`src/rtl/yonga_lz4_wb_multi_bridge_if.sv`:
```
// Wishbone-slave bus bundle for the multi-channel LZ4 bridge.
// The master drives the request; the slave returns a one-cycle ack with read data.
interface yonga_lz4_wb_multi_bridge_if #(
  parameter int unsigned AW = 8
);
  logic          wb_valid;
  logic          wb_we;
  logic [3:0]    wb_sel;
  logic [AW-1:0] wb_adr;
  logic [31:0]   wb_wdata;
  logic [31:0]   wb_rdata;
  logic          wb_ack;

  modport master (
    output wb_valid, wb_we, wb_sel, wb_adr, wb_wdata,
    input  wb_rdata, wb_ack
  );

  modport slave (
    input  wb_valid, wb_we, wb_sel, wb_adr, wb_wdata,
    output wb_rdata, wb_ack
  );
endinterface

```
`src/rtl/yonga_lz4_wb_multi_bridge.sv`:
```
// Wishbone front-end for NUM_CH LZ4 decoder channels: per-channel in/out byte FIFOs, status, irq.
// Define BRIDGE_STICKY_ERR_EN to add sticky overflow/underflow flags that also feed irq.
module yonga_lz4_wb_multi_bridge #(
  parameter int unsigned NUM_CH     = 4,
  parameter int unsigned FIFO_DEPTH = 16,
  parameter int unsigned AW         = 8
) (
  input  logic                       clk,
  input  logic                       rst,
  yonga_lz4_wb_multi_bridge_if.slave wb,
  output logic [NUM_CH-1:0]          cmp_valid,
  input  logic [NUM_CH-1:0]          cmp_ready,
  output logic [8*NUM_CH-1:0]        cmp_data,
  input  logic [NUM_CH-1:0]          dec_valid,
  output logic [NUM_CH-1:0]          dec_ready,
  input  logic [8*NUM_CH-1:0]        dec_data,
  output logic [NUM_CH-1:0]          irq
);

  localparam int unsigned PW = $clog2(FIFO_DEPTH);
  localparam int unsigned CW = PW + 1;
  localparam logic [CW-1:0] FullCnt = CW'(FIFO_DEPTH);

  typedef enum logic {StIdle, StAck} state_e;

  state_e        r_state, w_state_nxt;
  logic          w_acc;
  logic          r_ack;
  logic [31:0]   r_rdata, w_rdata_nxt;

  logic [AW-1:0] w_adr;
  logic [3:0]    w_ch;
  logic [1:0]    w_reg;
  logic          w_sel0;

  logic [7:0]    r_in_mem  [NUM_CH][FIFO_DEPTH];
  logic [7:0]    r_out_mem [NUM_CH][FIFO_DEPTH];
  logic [PW-1:0] r_in_wp   [NUM_CH];
  logic [PW-1:0] r_in_rp   [NUM_CH];
  logic [PW-1:0] r_out_wp  [NUM_CH];
  logic [PW-1:0] r_out_rp  [NUM_CH];
  logic [CW-1:0] r_in_cnt  [NUM_CH];
  logic [CW-1:0] r_out_cnt [NUM_CH];

  logic [NUM_CH-1:0] r_irq_en, r_irq;
  logic [NUM_CH-1:0] w_in_full, w_in_empty, w_out_full, w_out_empty;
  logic [NUM_CH-1:0] w_hit, w_in_wr, w_out_rd, w_ctrl_wr, w_flush;
  logic [NUM_CH-1:0] w_in_push, w_in_pop, w_out_push, w_out_pop;
  logic [NUM_CH-1:0] w_ovf, w_udf;
  logic              w_unused_bits;

  assign w_adr  = wb.wb_adr;
  assign w_ch   = w_adr[7:4];
  assign w_reg  = w_adr[3:2];
  assign w_sel0 = wb.wb_sel[0];

  // Address low bits, upper data bytes and upper lanes carry no meaning here.
  assign w_unused_bits = ^{w_adr, wb.wb_wdata, wb.wb_sel};

  // Bus FSM: one access per IDLE cycle, ack during the following cycle.
  always_ff @(posedge clk) begin
    if (rst) begin
      r_state <= StIdle;
      r_ack   <= 1'b0;
      r_rdata <= '0;
    end else begin
      r_state <= w_state_nxt;
      r_ack   <= w_acc;
      if (w_acc) begin
        r_rdata <= w_rdata_nxt;
      end
    end
  end

  always_comb begin
    w_state_nxt = r_state;
    w_acc       = 1'b0;
    unique case (r_state)
      StIdle: begin
        if (wb.wb_valid) begin
          w_acc       = 1'b1;
          w_state_nxt = StAck;
        end
      end
      StAck:   w_state_nxt = StIdle;
      default: w_state_nxt = StIdle;
    endcase
  end

  assign wb.wb_ack   = r_ack;
  assign wb.wb_rdata = r_rdata;

  // Per-channel FIFO flags and access strobes.
  always_comb begin
    w_in_full  = '0;
    w_in_empty = '0;
    w_out_full = '0;
    w_out_empty = '0;
    w_hit      = '0;
    w_in_wr    = '0;
    w_out_rd   = '0;
    w_ctrl_wr  = '0;
    for (int c = 0; c < NUM_CH; c++) begin
      w_in_full[c]   = (r_in_cnt[c] == FullCnt);
      w_in_empty[c]  = (r_in_cnt[c] == '0);
      w_out_full[c]  = (r_out_cnt[c] == FullCnt);
      w_out_empty[c] = (r_out_cnt[c] == '0);
      w_hit[c]       = w_acc && (w_ch == 4'(c));
      w_in_wr[c]     = w_hit[c] && wb.wb_we && (w_reg == 2'd0) && w_sel0;
      w_out_rd[c]    = w_hit[c] && !wb.wb_we && (w_reg == 2'd1);
      w_ctrl_wr[c]   = w_hit[c] && wb.wb_we && (w_reg == 2'd3) && w_sel0;
    end
  end

  // A full FIFO refuses a push even when it pops in the same cycle.
  assign w_in_push  = w_in_wr & ~w_in_full;
  assign w_in_pop   = ~w_in_empty & cmp_ready;
  assign w_out_push = dec_valid & ~w_out_full;
  assign w_out_pop  = w_out_rd & ~w_out_empty;
  assign w_flush    = w_ctrl_wr & {NUM_CH{wb.wb_wdata[1]}};

  assign cmp_valid = ~w_in_empty;
  assign dec_ready = ~w_out_full;
  assign irq       = r_irq;

  always_comb begin
    cmp_data = '0;
    for (int c = 0; c < NUM_CH; c++) begin
      cmp_data[8*c +: 8] = r_in_mem[c][r_in_rp[c]];
    end
  end

`ifdef BRIDGE_STICKY_ERR_EN
  logic [NUM_CH-1:0] r_ovf, r_udf, w_clr_err;

  assign w_clr_err = w_ctrl_wr & {NUM_CH{wb.wb_wdata[2]}};

  always_ff @(posedge clk) begin
    if (rst) begin
      r_ovf <= '0;
      r_udf <= '0;
    end else begin
      r_ovf <= (r_ovf & ~w_clr_err) | (w_in_wr & w_in_full);
      r_udf <= (r_udf & ~w_clr_err) | (w_out_rd & w_out_empty);
    end
  end

  assign w_ovf = r_ovf;
  assign w_udf = r_udf;
`else
  assign w_ovf = '0;
  assign w_udf = '0;
`endif

  always_comb begin
    w_rdata_nxt = '0;
    for (int c = 0; c < NUM_CH; c++) begin
      if (w_hit[c] && !wb.wb_we) begin
        case (w_reg)
          2'd1: begin
            if (!w_out_empty[c]) begin
              w_rdata_nxt = {24'h0, r_out_mem[c][r_out_rp[c]]};
            end
          end
          2'd2: begin
            w_rdata_nxt = {8'h0, 8'(r_in_cnt[c]), 8'(r_out_cnt[c]), 2'b00,
                           w_udf[c], w_ovf[c], w_out_empty[c], w_out_full[c],
                           w_in_empty[c], w_in_full[c]};
          end
          2'd3:    w_rdata_nxt = {31'h0, r_irq_en[c]};
          default: w_rdata_nxt = '0;
        endcase
      end
    end
  end

  // Pointer/count state; flush overrides any same-cycle stream or bus traffic.
  always_ff @(posedge clk) begin
    if (rst) begin
      r_irq_en <= '0;
      r_irq    <= '0;
      for (int c = 0; c < NUM_CH; c++) begin
        r_in_wp[c]   <= '0;
        r_in_rp[c]   <= '0;
        r_out_wp[c]  <= '0;
        r_out_rp[c]  <= '0;
        r_in_cnt[c]  <= '0;
        r_out_cnt[c] <= '0;
      end
    end else begin
      r_irq <= r_irq_en & (~w_out_empty | w_ovf | w_udf);
      for (int c = 0; c < NUM_CH; c++) begin
        if (w_ctrl_wr[c]) begin
          r_irq_en[c] <= wb.wb_wdata[0];
        end
        if (w_flush[c]) begin
          r_in_wp[c]   <= '0;
          r_in_rp[c]   <= '0;
          r_out_wp[c]  <= '0;
          r_out_rp[c]  <= '0;
          r_in_cnt[c]  <= '0;
          r_out_cnt[c] <= '0;
        end else begin
          if (w_in_push[c])  r_in_wp[c]  <= r_in_wp[c] + 1'b1;
          if (w_in_pop[c])   r_in_rp[c]  <= r_in_rp[c] + 1'b1;
          if (w_out_push[c]) r_out_wp[c] <= r_out_wp[c] + 1'b1;
          if (w_out_pop[c])  r_out_rp[c] <= r_out_rp[c] + 1'b1;
          r_in_cnt[c]  <= r_in_cnt[c] + CW'(w_in_push[c]) - CW'(w_in_pop[c]);
          r_out_cnt[c] <= r_out_cnt[c] + CW'(w_out_push[c]) - CW'(w_out_pop[c]);
        end
      end
    end
  end

  // Storage needs no reset: occupancy is tracked by the counters alone.
  always_ff @(posedge clk) begin
    for (int c = 0; c < NUM_CH; c++) begin
      if (w_in_push[c]) begin
        r_in_mem[c][r_in_wp[c]] <= wb.wb_wdata[7:0];
      end
      if (w_out_push[c]) begin
        r_out_mem[c][r_out_wp[c]] <= dec_data[8*c +: 8];
      end
    end
  end

endmodule
```
`src/flat_wrapper.sv`:
```
// flat-port wrapper written by rule: the top's interface ports become plain ports
module yonga_lz4_wb_multi_bridge_flat 
#(
  parameter int unsigned NUM_CH     = 4,
  parameter int unsigned FIFO_DEPTH = 16,
  parameter int unsigned AW         = 8
)
  (clk, rst, cmp_valid, cmp_ready, cmp_data, dec_valid, dec_ready, dec_data, irq, wb_wb_valid, wb_wb_we, wb_wb_sel, wb_wb_adr, wb_wb_wdata, wb_wb_rdata, wb_wb_ack);
  yonga_lz4_wb_multi_bridge_if #(.AW(AW)) wb_i ();
  input  logic clk;
  input  logic rst;
  output logic [NUM_CH-1:0] cmp_valid;
  input  logic [NUM_CH-1:0] cmp_ready;
  output logic [8*NUM_CH-1:0] cmp_data;
  input  logic [NUM_CH-1:0] dec_valid;
  output logic [NUM_CH-1:0] dec_ready;
  input  logic [8*NUM_CH-1:0] dec_data;
  output logic [NUM_CH-1:0] irq;
  input wire logic [$bits(wb_i.wb_valid)-1:0] wb_wb_valid;
  input wire logic [$bits(wb_i.wb_we)-1:0] wb_wb_we;
  input wire logic [$bits(wb_i.wb_sel)-1:0] wb_wb_sel;
  input wire logic [$bits(wb_i.wb_adr)-1:0] wb_wb_adr;
  input wire logic [$bits(wb_i.wb_wdata)-1:0] wb_wb_wdata;
  output wire logic [$bits(wb_i.wb_rdata)-1:0] wb_wb_rdata;
  output wire logic [$bits(wb_i.wb_ack)-1:0] wb_wb_ack;
  assign wb_i.wb_valid = wb_wb_valid;
  assign wb_i.wb_we = wb_wb_we;
  assign wb_i.wb_sel = wb_wb_sel;
  assign wb_i.wb_adr = wb_wb_adr;
  assign wb_i.wb_wdata = wb_wb_wdata;
  assign wb_wb_rdata = wb_i.wb_rdata;
  assign wb_wb_ack = wb_i.wb_ack;
  yonga_lz4_wb_multi_bridge #(.NUM_CH(NUM_CH), .FIFO_DEPTH(FIFO_DEPTH), .AW(AW)) u_core (.clk(clk), .rst(rst), .wb(wb_i), .cmp_valid(cmp_valid), .cmp_ready(cmp_ready), .cmp_data(cmp_data), .dec_valid(dec_valid), .dec_ready(dec_ready), .dec_data(dec_data), .irq(irq));
endmodule
```
`config.mk`:
```
export PLATFORM = asap7
export DESIGN_NAME = yonga_lz4_wb_multi_bridge_flat
export DESIGN_NICKNAME = d
export VERILOG_FILES = /design/src/rtl/yonga_lz4_wb_multi_bridge_if.sv /design/src/rtl/yonga_lz4_wb_multi_bridge.sv /design/src/flat_wrapper.sv
export SDC_FILE = /design/constraint.sdc
export NUM_CORES = 1
export LEC_CHECK = 0
export ABC_CLOCK_PERIOD_IN_PS = 1270
export BUFFER_PORTS_ARGS = -buffer_cell BUFx2_ASAP7_75t_R
export CAP_MARGIN = 20
export CORE_MARGIN = 1
export CORE_UTILIZATION = 40
export CORNER = WC
export DETAILED_ROUTE_END_ITERATION = 8
export GPL_TIMING_DRIVEN = 0
export PLACE_DENSITY = 0.64
export SLEW_MARGIN = 25
export SYNTH_ARGS = -nofsm -noshare
export SYNTH_HDL_FRONTEND = slang
export SYNTH_SLANG_ARGS = --single-unit
```
`constraint.sdc`:
```
# times in ps, capacitances in fF
create_clock -name clk -period 1270 [get_ports clk]
set_input_delay 254 -clock clk [delete_from_list [all_inputs] [get_ports clk]]
set_output_delay 254 -clock clk [all_outputs]
set_load 2 [all_outputs]
```
==> results.py, run 1 <==
metrics = {
    "worst_setup_path": {
        "critical_path_arrival_ps": 616,
        "r2r_setup_slack_ps": 550,
        "cp-startpoint": "u_core.r_in_rp[0][0]$_SDFFCE_PN0P_",
        "worst_r2r_endpoint": "u_core.r_out_cnt[3][4]$_SDFF_PN0_",
        "cp_max_fo": 10,
        "worst_r2r_startpoint": "u_core.r_out_cnt[3][1]$_SDFF_PN0_",
        "worst_setup_path_start_kind": "flip-flop",
        "worstSetupEndpointType": "output pin",
        "worst-r2r-cell-count": 12,
        "worst-endpoint-required_ps": 1016,
        "setup.worst_path.class": "flip-flop to output pin",
    },
    "place": {
        "post-place-cells": 6984,
        "detailedPlace.worstSlack_ps": 332,
        "globalplace.congestion": 0.609,
        "detailedPlacementHpwl_um": 15100,
        "port_buffers": 114,
    },
    "synth": {
        "ys_seq_area_share_pct": 41.6,
        "average_footprint_of_a_synthesized_cell_um2": 0.126,
        "post_synth_design_cell_area_um2": 809,
        "asyncSetResetFlopFracSynth_pct": 0,
        "synthesis.instances": 6441,
        "synthFlopType": "DFFHQNx1_ASAP7_75t_R",
        "yosys_warnings": 1,
        "synth_cell_types": 46,
        "synth.ff_latch_count": 1155,
    },
    "pwr": {
        "p_int_w": 0.00181,
        "net_switching_w": 0.000651,
        "clock_power_share_pct": 34.0,
        "share_comb_of_total_power_pct": 23.3,
        "netSwitchingFraction_pct": 26.4,
        "powerDensity_nw_per_um2": 2840,
        "p_seq_share_pct": 42.7,
        "worst_ir_drop_vdd_mv": 1.27,
        "power_leakage_nw": 11800,
    },
    "layout": {
        "proportion_of_layout_cells_with_a_drive_suffix_above_1_pct": 32.4,
        "final_cells": 7108,
        "areaGrowthSynthToFinish_pct": 7.54,
        "finish.utilization_pct": 43.2,
        "antenna_cells": 0,
        "fillCellCount": 9636,
        "nets": 6735,
    },
    "sta": {
        "finalMaxSlewViolations": 0,
        "final_period_minus_worst_setup_slack_ps": 870,
        "fin_skew_ps": 13.9,
        "worst_slew_pin_slew_ps": 228,
        "finalSetupViolations": 0,
        "maxSlewHeadroom_pct": 28.8,
        "fin_hold_ws_ps": 79.3,
        "setup_slack_ps": 400,
        "hold_violation_total_from_the_final_report": 0,
        "rsz0062_at_grt": "no",
        "layout_worst_path_cycle_share_pct": 68.5,
        "fmax_mhz": 1150,
        "setup_tns_ps": 0,
    },
    "cts": {
        "post-cts-setup-buffers": 0,
        "tritoncts.num_buffers": 69,
        "hold_buffers": 0,
        "worst_skew_pair.late_latency_ps": 133,
        "clock_tree.htree_level_count": 3,
        "clkTransAtPathRegs_ps": 22,
        "max-clock-path-buffers": 3,
        "clock_tree.root_cell": "BUFx16f_ASAP7_75t_R",
        "post_cts_resize_count": 0,
        "clock_tree_from_tritoncts": "built",
        "cts_num_sinks": 1155,
    },
    "drt": {
        "top_layer_in_use": "M7",
        "via_per_inst": 8.12,
        "initialDrtViolationCount": 1398,
        "vias": 57700,
        "wl_m3_um": 10200,
        "drt-pass1-iter-count": 5,
        "detailed_route_drc_error_count": 0,
        "final_routed_wire_length_divided_by_cell_count_um": 2.94,
        "wl_um": 20900,
        "wirelength_m2_um": 8280,
        "wl_m4_um": 1810,
        "remaining_antenna_violation_count": 0,
    },
    "floorplanning": {
        "chipWidth_um": 47.0,
        "floorplan.io_pins": 165,
        "core_um2": 2010,
        "fp.dieArea_um2": 2210,
        "dieHeight_um": 47.0,
        "initial_utilization_pct": 40.2,
        "std_cell_rows": 166,
    },
    "outcome": {
        "status": "finished clean",
    },
    "grt": {
        "grt_max_degree": 25,
        "grtUsageTotal_pct": 10.9,
        "first_global_vias": 49900,
        "grt.overflow.total": 0,
        "grt_pass1_wl_um": 30200,
    },
    "min_path": {
        "holdPathStages": 1,
        "timing.hold.worst.class": "flip-flop to flip-flop",
        "hp-start": "u_core.r_in_mem[2][118]$_DFFE_PP_",
        "worst_hold_path.endpoint": "u_core.r_in_mem[2][118]$_DFFE_PP_",
    },
    "flow_run": {
        "drv.max_cap_violation_count": 0,
    },
}
[worst max-delay path by stage]
stage,end,cells after the start
2_1_floorplan,u_core.r_out_cnt[3][4]$_SDFF_PN0_,13
3_3_place_gp,u_core.r_out_cnt[3][4]$_SDFF_PN0_,14
3_5_place_dp,u_core.r_out_cnt[3][4]$_SDFF_PN0_,14
4_1_cts,cmp_data[18],8
5_1_grt,cmp_data[1],9
6_report,cmp_data[1],9
[sequential cells by signal, indices dropped and copies added, names as in the netlist]
signal and count:
u_core.wb.wb_ack 1, u_core.r_out_cnt 20, u_core.r_in_cnt 20, u_core.r_in_mem 512, u_core.r_irq_en 4, u_core.r_in_rp 16, u_core.irq 4, u_core.r_out_wp 16
u_core.r_out_rp 16, u_core.r_in_wp 16, u_core.wb.wb_rdata 18, u_core.r_out_mem 512
[cell families (layout without fill, tap and decap cells)]
kind of cell | count (synthesis) | after routing | synth area share, %
DFF | 1155 | 1155 | 41.6
buffers and inverters | 1028 | 1266 | 7.88
other | 1 | 14 | 0.00541
and+or+nand+nor | 2250 | 2250 | 24.8
xor gates and xnor gates | 66 | 66 | 1.31
adders and majority gates | 8 | 8 | 0.202
AOI/OAI and AO/OA | 1933 | 1933 | 24.2
[synth_stat cells (all sizes together), types with 6 or more instances]
cell type	n	share of area [%]
BUF	557	5.3
AND3	147	1.6
OAI21	56	0.81
OA21	602	7.6
OR5	19	0.28
DFFHQN	1155	42
AO32	6	0.086
AO21	810	8.8
INV	471	2.5
AO221	9	0.16
AND5	13	0.25
OR3	152	1.6
OA211	341	4.9
AO33	23	0.41
NAND3	7	0.14
OR4	61	0.78
XNOR2	60	1.2
AOI21	35	0.50
NAND2	949	10
FA	8	0.20
OA22	16	0.29
XOR2	6	0.12
OR2	54	0.59
AOI211	6	0.13
AO22	10	0.16
NOR2	560	6.1
AND4	30	0.38
AND2	255	2.8
[through the flow]
stage               instance area [um2]  power [W]
detailed placement                  830    0.00165
CTS                                 870    0.00247
global route                        870    0.00253
finish                              870    0.00247
global placement                    830    0.00165
floorplan                           810    0.00155
[routing by layer]
layer / up-vias / track usage, %
M1: 21700 / -
M2: 32300 / 26.4
M3: 3277 / 22.7
M4: 346 / 2.02
M5: 6 / 1.93
M6: 4 / 0
M7: - / 0.0923
[layout by cell type (no fill, tap or decap), drive strengths merged, types with 54 or more instances in the layout]
master     n
OR2       54
INV      482
DFFHQN  1155
AO21     810
OA21     602
XNOR2     60
NAND2    949
AND2     255
OA211    341
OR4       61
BUF      780
AND3     147
OAI21     56
OR3      152
NOR2     560
[power groups by stage]
stage               combinational, W  clock (W)  sequential, W
finish                      0.000575   0.000840        0.00105
global route                0.000600   0.000869        0.00106
CTS                         0.000574   0.000843        0.00105
detailed placement          0.000573          0        0.00108
global placement            0.000570          0        0.00108
floorplan                   0.000473          0        0.00107
[layout make-up]
type                       count  area, um2  area share [%]
inverter                     471       20.6            2.37
clock buffer                 109       37.4            4.30
tie                           14      0.612          0.0704
multi-input combinational   4257        409            47.0
timing repair buffer         114       8.31           0.955
tap                          416       12.1            1.39
buffer                       557       43.1            4.96
clock inverter                15       2.60           0.298
sequential                  1155        337            38.7
[critical path, cell delays in order (launching register included)]
cell	delay, ps
DFFHQNx1_ASAP7_75t_R	73
BUFx2_ASAP7_75t_R	48
INVx1_ASAP7_75t_R	66
BUFx2_ASAP7_75t_R	83
AO21x1_ASAP7_75t_R	49
OA21x2_ASAP7_75t_R	37
OAI21x1_ASAP7_75t_R	20
AND3x1_ASAP7_75t_R	37
AO21x1_ASAP7_75t_R	36
BUFx2_ASAP7_75t_R	34
No activity file was read; power rests on OpenSTA's default activity.
==> run 2: changes to the inputs <==
ABC_CLOCK_PERIOD_IN_PS = 780   (was 1270)
PLACE_DENSITY = 0.66   (was 0.64)
clock period = 780 ps   (was 1270 ps; I/O delays follow)
==> run 2 against run 1 <==
Compared with the run above: first-iteration DRC count decreased by 16%; setup slack lost 370 ps; routed wire length shrank 1.5%; largest power group unchanged; largest cell class unchanged; total power rose by 61%.
==> results.py, run 2 (synthesis results as in run 1) <==
metrics = {
    "drt": {
        "wl_um": 20600,
        "initialDrtViolationCount": 1179,
        "via_per_inst": 8.11,
        "remaining_antenna_violation_count": 0,
        "vias": 57600,
        "final_routed_wire_length_divided_by_cell_count_um": 2.89,
        "detailed_route_drc_error_count": 0,
        "drt-pass1-iter-count": 4,
    },
    "sta": {
        "finalSetupViolations": 0,
        "hold_violation_total_from_the_final_report": 0,
        "setup_slack_ps": 27.7,
        "maxSlewHeadroom_pct": 43.8,
        "fin_skew_ps": 14.6,
        "rsz0062_at_grt": "no",
        "fmax_mhz": 1330,
        "final_period_minus_worst_setup_slack_ps": 752,
        "layout_worst_path_cycle_share_pct": 96.4,
        "finalMaxSlewViolations": 0,
        "worst_slew_pin_slew_ps": 180,
    },
    "cts": {
        "tritoncts.num_buffers": 68,
        "clock_tree_from_tritoncts": "built",
        "worst_skew_pair.late_latency_ps": 134,
        "post_cts_resize_count": 1,
        "cts_num_sinks": 1155,
        "post-cts-setup-buffers": 0,
        "clkTransAtPathRegs_ps": 29,
        "max-clock-path-buffers": 3,
        "hold_buffers": 0,
        "clock_tree.root_cell": "BUFx16f_ASAP7_75t_R",
        "clock_tree.htree_level_count": 3,
    },
    "worst_setup_path": {
        "worst_path_largest_cell_delay_ps": 74,
        "worst_r2r_startpoint": "u_core.wb.wb_ack$_SDFF_PP0_",
        "worst_setup_path_start_kind": "flip-flop",
        "setup.worst_path.class": "flip-flop to output pin",
        "critical_path.most_common_cell": "BUFx2_ASAP7_75t_R",
        "cp_cell_sequence": "BUFx2 > BUFx2 > BUFx2 > OA211x2 > OR3x1 > AND3x1 > AO21x1 > BUFx2",
        "critical_path_arrival_ps": 596,
        "worst_path_max_delay_cell": "DFFHQNx1_ASAP7_75t_R",
        "r2r_setup_slack_ps": 73,
        "worst_r2r_endpoint": "u_core.r_out_cnt[3][4]$_SDFF_PN0_",
        "cp_max_fo": 10,
        "worst-r2r-cell-count": 12,
        "worst-endpoint-required_ps": 624,
        "worstSetupEndpointType": "output pin",
    },
    "grt": {
        "grt_max_degree": 26,
        "grt_pass1_wl_um": 29700,
        "grt.overflow.total": 0,
        "first_global_vias": 49800,
        "grtUsageTotal_pct": 10.8,
    },
    "place": {
        "detailedPlace.worstSlack_ps": -54.2,
        "port_buffers": 114,
        "globalplace.congestion": 0.604,
        "detailedPlacementHpwl_um": 15000,
        "post-place-cells": 6984,
    },
    "min_path": {
        "timing.hold.worst.class": "primary input to flip-flop",
        "worst_hold_path.endpoint": "u_core.r_out_mem[1][88]$_DFFE_PP_",
        "hp-start": "dec_data[8]",
        "holdPathStages": 2,
    },
    "flow_run": {
        "drv.max_cap_violation_count": 0,
    },
    "pwr": {
        "worst_ir_drop_vdd_mv": 2.37,
        "power_leakage_nw": 11800,
        "powerDensity_nw_per_um2": 4570,
    },
    "layout": {
        "areaGrowthSynthToFinish_pct": 7.42,
        "final_cells": 7109,
        "fillCellCount": 9761,
        "seqCellArea_um2": 337,
        "nets": 6736,
        "final_common_cell": "DFFHQNx1_ASAP7_75t_R",
        "final_cell_mix": "1,155 x DFFHQNx1_ASAP7_75t_R, 949 x NAND2x1_ASAP7_75t_R, 810 x AO21x1_ASAP7_75t_R",
        "proportion_of_layout_cells_with_a_drive_suffix_above_1_pct": 32.5,
        "multiInputGateArea_um2": 409,
        "antenna_cells": 0,
    },
    "floorplanning": {
        "std_cell_rows": 166,
        "fp.dieArea_um2": 2210,
        "floorplan.io_pins": 165,
        "initial_utilization_pct": 40.2,
        "core_um2": 2010,
        "dieHeight_um": 47.0,
        "chipWidth_um": 47.0,
    },
    "outcome": {
        "status": "finished clean",
    },
}
==> run 2: cell count changes in the layout (fill, tap and decap cells not counted), moves of 2 or more <==
cell                change
BUFx10_ASAP7_75t_R      -7
INVx5_ASAP7_75t_R       -3
BUFx2_ASAP7_75t_R       -5
BUFx4f_ASAP7_75t_R      +4
BUFx24_ASAP7_75t_R      -2
BUFx3_ASAP7_75t_R       +5
INVx3_ASAP7_75t_R       +9
==> run 2: power by group <==
part	internal (W)	total [W]	switching, W
Clock	0.000808	0.00132	0.000515
Combinational	0.000486	0.000933	0.000440
Sequential	0.00161	0.00171	0.000104
==> run 2: worst max-delay path: cells and delay by family, from the launching register on <==
family / cells / cell delay (ps)
buffers and inverters: 4 / 209
AND/OR/NAND/NOR: 2 / 76
AO/OA/AOI/OAI: 2 / 100
flip-flops: 1 / 74
==> run 2: per-stage QoR <==
step / total power, W / hold WS (ps) / setup TNS [ps] / cell area (um2) / utilization [%]
floorplan: 0.00251 / 74.3 / 0 / 810 / -
global placement: 0.00268 / 76.7 / -107 / 830 / 41.2
detailed placement: 0.00268 / 77.7 / -119 / 830 / 41.2
CTS: 0.00397 / 55.3 / 0 / 869 / 43.2
global route: 0.00406 / 61.0 / 0 / 869 / 43.2
finish: 0.00397 / 70.6 / 0 / 869 / 43.2
==> run 2: worst max-delay path by stage <==
| stage | cells after the start | endpoint | start |
|---|---|---|---|
| finish | 8 | cmp_data[13] | u_core.r_in_rp[1][0]$_SDFFCE_PN0P_ |
| global route | 9 | cmp_data[30] | u_core.r_in_rp[3][1]$_SDFFCE_PN0P_ |
| CTS | 9 | cmp_data[5] | u_core.r_in_rp[0][0]$_SDFFCE_PN0P_ |
| detailed placement | 14 | u_core.r_out_cnt[3][4]$_SDFF_PN0_ | wb_wb_adr[3] |
| global placement | 14 | u_core.r_out_cnt[3][4]$_SDFF_PN0_ | wb_wb_adr[3] |
| floorplan | 13 | u_core.r_out_cnt[3][4]$_SDFF_PN0_ | wb_wb_adr[3] |
==> run 2: cell type report <==
class                           instances  area share, %
Multi-Input combinational cell       4257           47.0
Tie cell                               14         0.0705
Buffer                                557           4.97
Sequential cell                      1155           38.7
Clock buffer                          102           4.07
Tap cell                              416           1.40
Clock inverter                         21          0.393
Timing Repair Buffer                  116          0.983
Inverter                              471           2.37
==> run 2: routing by layer <==
layer | global-route usage (%) | up-vias | share of wire (%) | wire length [um]
M7 | 0 | - | 0 | 0
M6 | 0 | 0 | 0 | 0
M5 | 2.00 | 2 | 2.8 | 583
M4 | 2.28 | 371 | 9.2 | 1890
M3 | 22.5 | 3293 | 49 | 10100
M2 | 25.5 | 32200 | 39 | 7980
M1 | - | 21700 | - | -
==> run 3: changes to the inputs <==
==> constraint.sdc (replaced) <==
# times in ps, capacitances in fF
create_clock -name clk -period 780 [get_ports clk]
set_input_delay 117 -clock clk [delete_from_list [all_inputs] [get_ports clk]]
set_output_delay 117 -clock clk [all_outputs]
set_load 2 [all_outputs]
==> run 3 against run 2 <==
Compared with the run above: global-route usage unchanged; via count about the same; critical endpoint is now cmp_data[29]; clock skew decreased by 0.57 ps.
==> results.py, run 3 (synthesis results as in run 1) <==
metrics = {
    "place": {
        "detailedPlacementHpwl_um": 15000,
        "globalplace.congestion": 0.604,
        "port_buffers": 114,
        "post-place-cells": 6984,
        "detailedPlace.worstSlack_ps": -15.2,
    },
    "sta": {
        "maxSlewHeadroom_pct": 45.0,
        "fin_skew_ps": 14.0,
        "finalMaxSlewViolations": 0,
        "worst_slew_pin_slew_ps": 176,
        "fin_hold_ws_ps": 31.8,
        "setup_tns_ps": 0,
        "final_period_minus_worst_setup_slack_ps": 729,
        "finalSetupViolations": 0,
        "fmax_mhz": 1370,
        "rsz0062_at_grt": "no",
        "hold_violation_total_from_the_final_report": 0,
        "setup_slack_ps": 51.4,
        "layout_worst_path_cycle_share_pct": 93.4,
    },
    "layout": {
        "nets": 6736,
        "finish.utilization_pct": 43.2,
        "final_cells": 7109,
        "fillCellCount": 9761,
        "antenna_cells": 0,
        "areaGrowthSynthToFinish_pct": 7.41,
        "final_cell_mix": "1,155 x DFFHQNx1_ASAP7_75t_R, 949 x NAND2x1_ASAP7_75t_R, 810 x AO21x1_ASAP7_75t_R",
        "final_common_cell": "DFFHQNx1_ASAP7_75t_R",
        "proportion_of_layout_cells_with_a_drive_suffix_above_1_pct": 32.5,
    },
    "floorplanning": {
        "chipWidth_um": 47.0,
        "floorplan.io_pins": 165,
        "dieHeight_um": 47.0,
        "core_um2": 2010,
        "std_cell_rows": 166,
        "fp.dieArea_um2": 2210,
        "initial_utilization_pct": 40.2,
    },
    "flow_run": {
        "drv.max_cap_violation_count": 0,
    },
    "drt": {
        "wl_um": 20600,
        "vias": 57700,
        "final_routed_wire_length_divided_by_cell_count_um": 2.89,
        "detailed_route_drc_error_count": 0,
        "remaining_antenna_violation_count": 0,
        "drt-pass1-iter-count": 5,
        "via_per_inst": 8.11,
        "initialDrtViolationCount": 1231,
    },
    "cts": {
        "clock_tree.root_cell": "BUFx16f_ASAP7_75t_R",
        "max-clock-path-buffers": 3,
        "clock_tree.htree_level_count": 3,
        "worst_skew_pair.late_latency_ps": 134,
        "clock_tree_from_tritoncts": "built",
        "tritoncts.num_buffers": 68,
        "post-cts-setup-buffers": 0,
        "post_cts_resize_count": 0,
        "hold_buffers": 0,
        "cts_num_sinks": 1155,
        "clkTransAtPathRegs_ps": 23,
    },
    "worst_setup_path": {
        "worst_r2r_startpoint": "u_core.wb.wb_ack$_SDFF_PP0_",
        "worst_setup_path_start_kind": "flip-flop",
        "crit_buf_inv": 4,
        "cp_max_fo": 10,
        "critPathTopFamily": "buffers and inverters",
        "worst_path_max_delay_cell": "DFFHQNx1_ASAP7_75t_R",
        "worst-endpoint-required_ps": 663,
        "setup.worst_path.class": "flip-flop to output pin",
        "worst_r2r_endpoint": "u_core.r_out_cnt[3][4]$_SDFF_PN0_",
        "worst_path_largest_cell_delay_ps": 74,
        "worst-r2r-cell-count": 12,
        "worstSetupEndpointType": "output pin",
        "cp_cell_sequence": "BUFx2 > BUFx2 > BUFx2 > NOR2x1 > AO21x1 > AO21x1 > AO21x1 > AO21x1 > BUFx2",
        "critical_path_arrival_ps": 612,
        "r2r_setup_slack_ps": 74,
    },
    "grt": {
        "grtUsageTotal_pct": 10.8,
        "grt.overflow.total": 0,
        "grt_pass1_wl_um": 29700,
        "grt_max_degree": 26,
        "first_global_vias": 49800,
    },
    "pwr": {
        "powerDensity_nw_per_um2": 4570,
        "power_leakage_nw": 11800,
        "worst_ir_drop_vdd_mv": 2.38,
    },
    "min_path": {
        "hp-start": "dec_data[29]",
        "worst_hold_path.endpoint": "u_core.r_out_mem[3][85]$_DFFE_PP_",
        "holdPathStages": 2,
        "timing.hold.worst.class": "primary input to flip-flop",
    },
    "outcome": {
        "status": "finished clean",
    },
}
run 3: cell count changes in the layout (fill, tap and decap cells not counted):
cell	previous run	this run
BUFx2_ASAP7_75t_R	559	564
BUFx3_ASAP7_75t_R	105	100
run 3: power by group:
| group | internal [W] | total (W) | switching (W) |
|---|---|---|---|
| logic | 0.000485 | 0.000933 | 0.000440 |
| clock network | 0.000808 | 0.00132 | 0.000516 |
| registers | 0.00161 | 0.00171 | 0.000104 |
| total | 0.00290 | 0.00397 | 0.00106 |
run 3: final cells by class:
| cell class | count | area (um2) | share of cell area [%] |
|---|---|---|---|
| Buffer | 557 | 43.1 | 4.96 |
| Clock buffer | 102 | 35.3 | 4.07 |
| Clock inverter | 21 | 3.41 | 0.393 |
| Inverter | 471 | 20.6 | 2.37 |
| Multi-Input combinational cell | 4257 | 409 | 47.0 |
| Sequential cell | 1155 | 337 | 38.8 |
| Tap cell | 416 | 12.1 | 1.40 |
| Tie cell | 14 | 0.612 | 0.0705 |
| Timing Repair Buffer | 116 | 8.54 | 0.983 |
run 3: how the worst max path moves through the flow:
stage	start	to	slack [ps]	cells after the start
floorplan	wb_wb_adr[3]	u_core.r_out_cnt[3][4]$_SDFF_PN0_	95	13
global placement	wb_wb_adr[3]	u_core.r_out_cnt[3][4]$_SDFF_PN0_	-18	14
detailed placement	wb_wb_adr[3]	u_core.r_out_cnt[3][4]$_SDFF_PN0_	-15	14
CTS	u_core.r_in_rp[3][1]$_SDFFCE_PN0P_	cmp_data[30]	37	9
global route	u_core.r_in_rp[3][1]$_SDFFCE_PN0P_	cmp_data[30]	24	9
finish	u_core.r_in_rp[3][1]$_SDFFCE_PN0P_	cmp_data[29]	51	9
run 3: metrics by stage:
step	power (W)	area [um2]
finish	0.00397	869
global route	0.00406	869
CTS	0.00397	869
detailed placement	0.00268	830
global placement	0.00268	830
floorplan	0.00251	810
run 3: metal layers:
metal	vias to the layer above	wire length (um)	GRT usage, %
M1	21700	-	-
M2	32200	7970	25.5
M3	3373	10100	22.5
M4	370	1910	2.28
M5	0	570	2.00
M6	0	0	0
M7	-	0	0
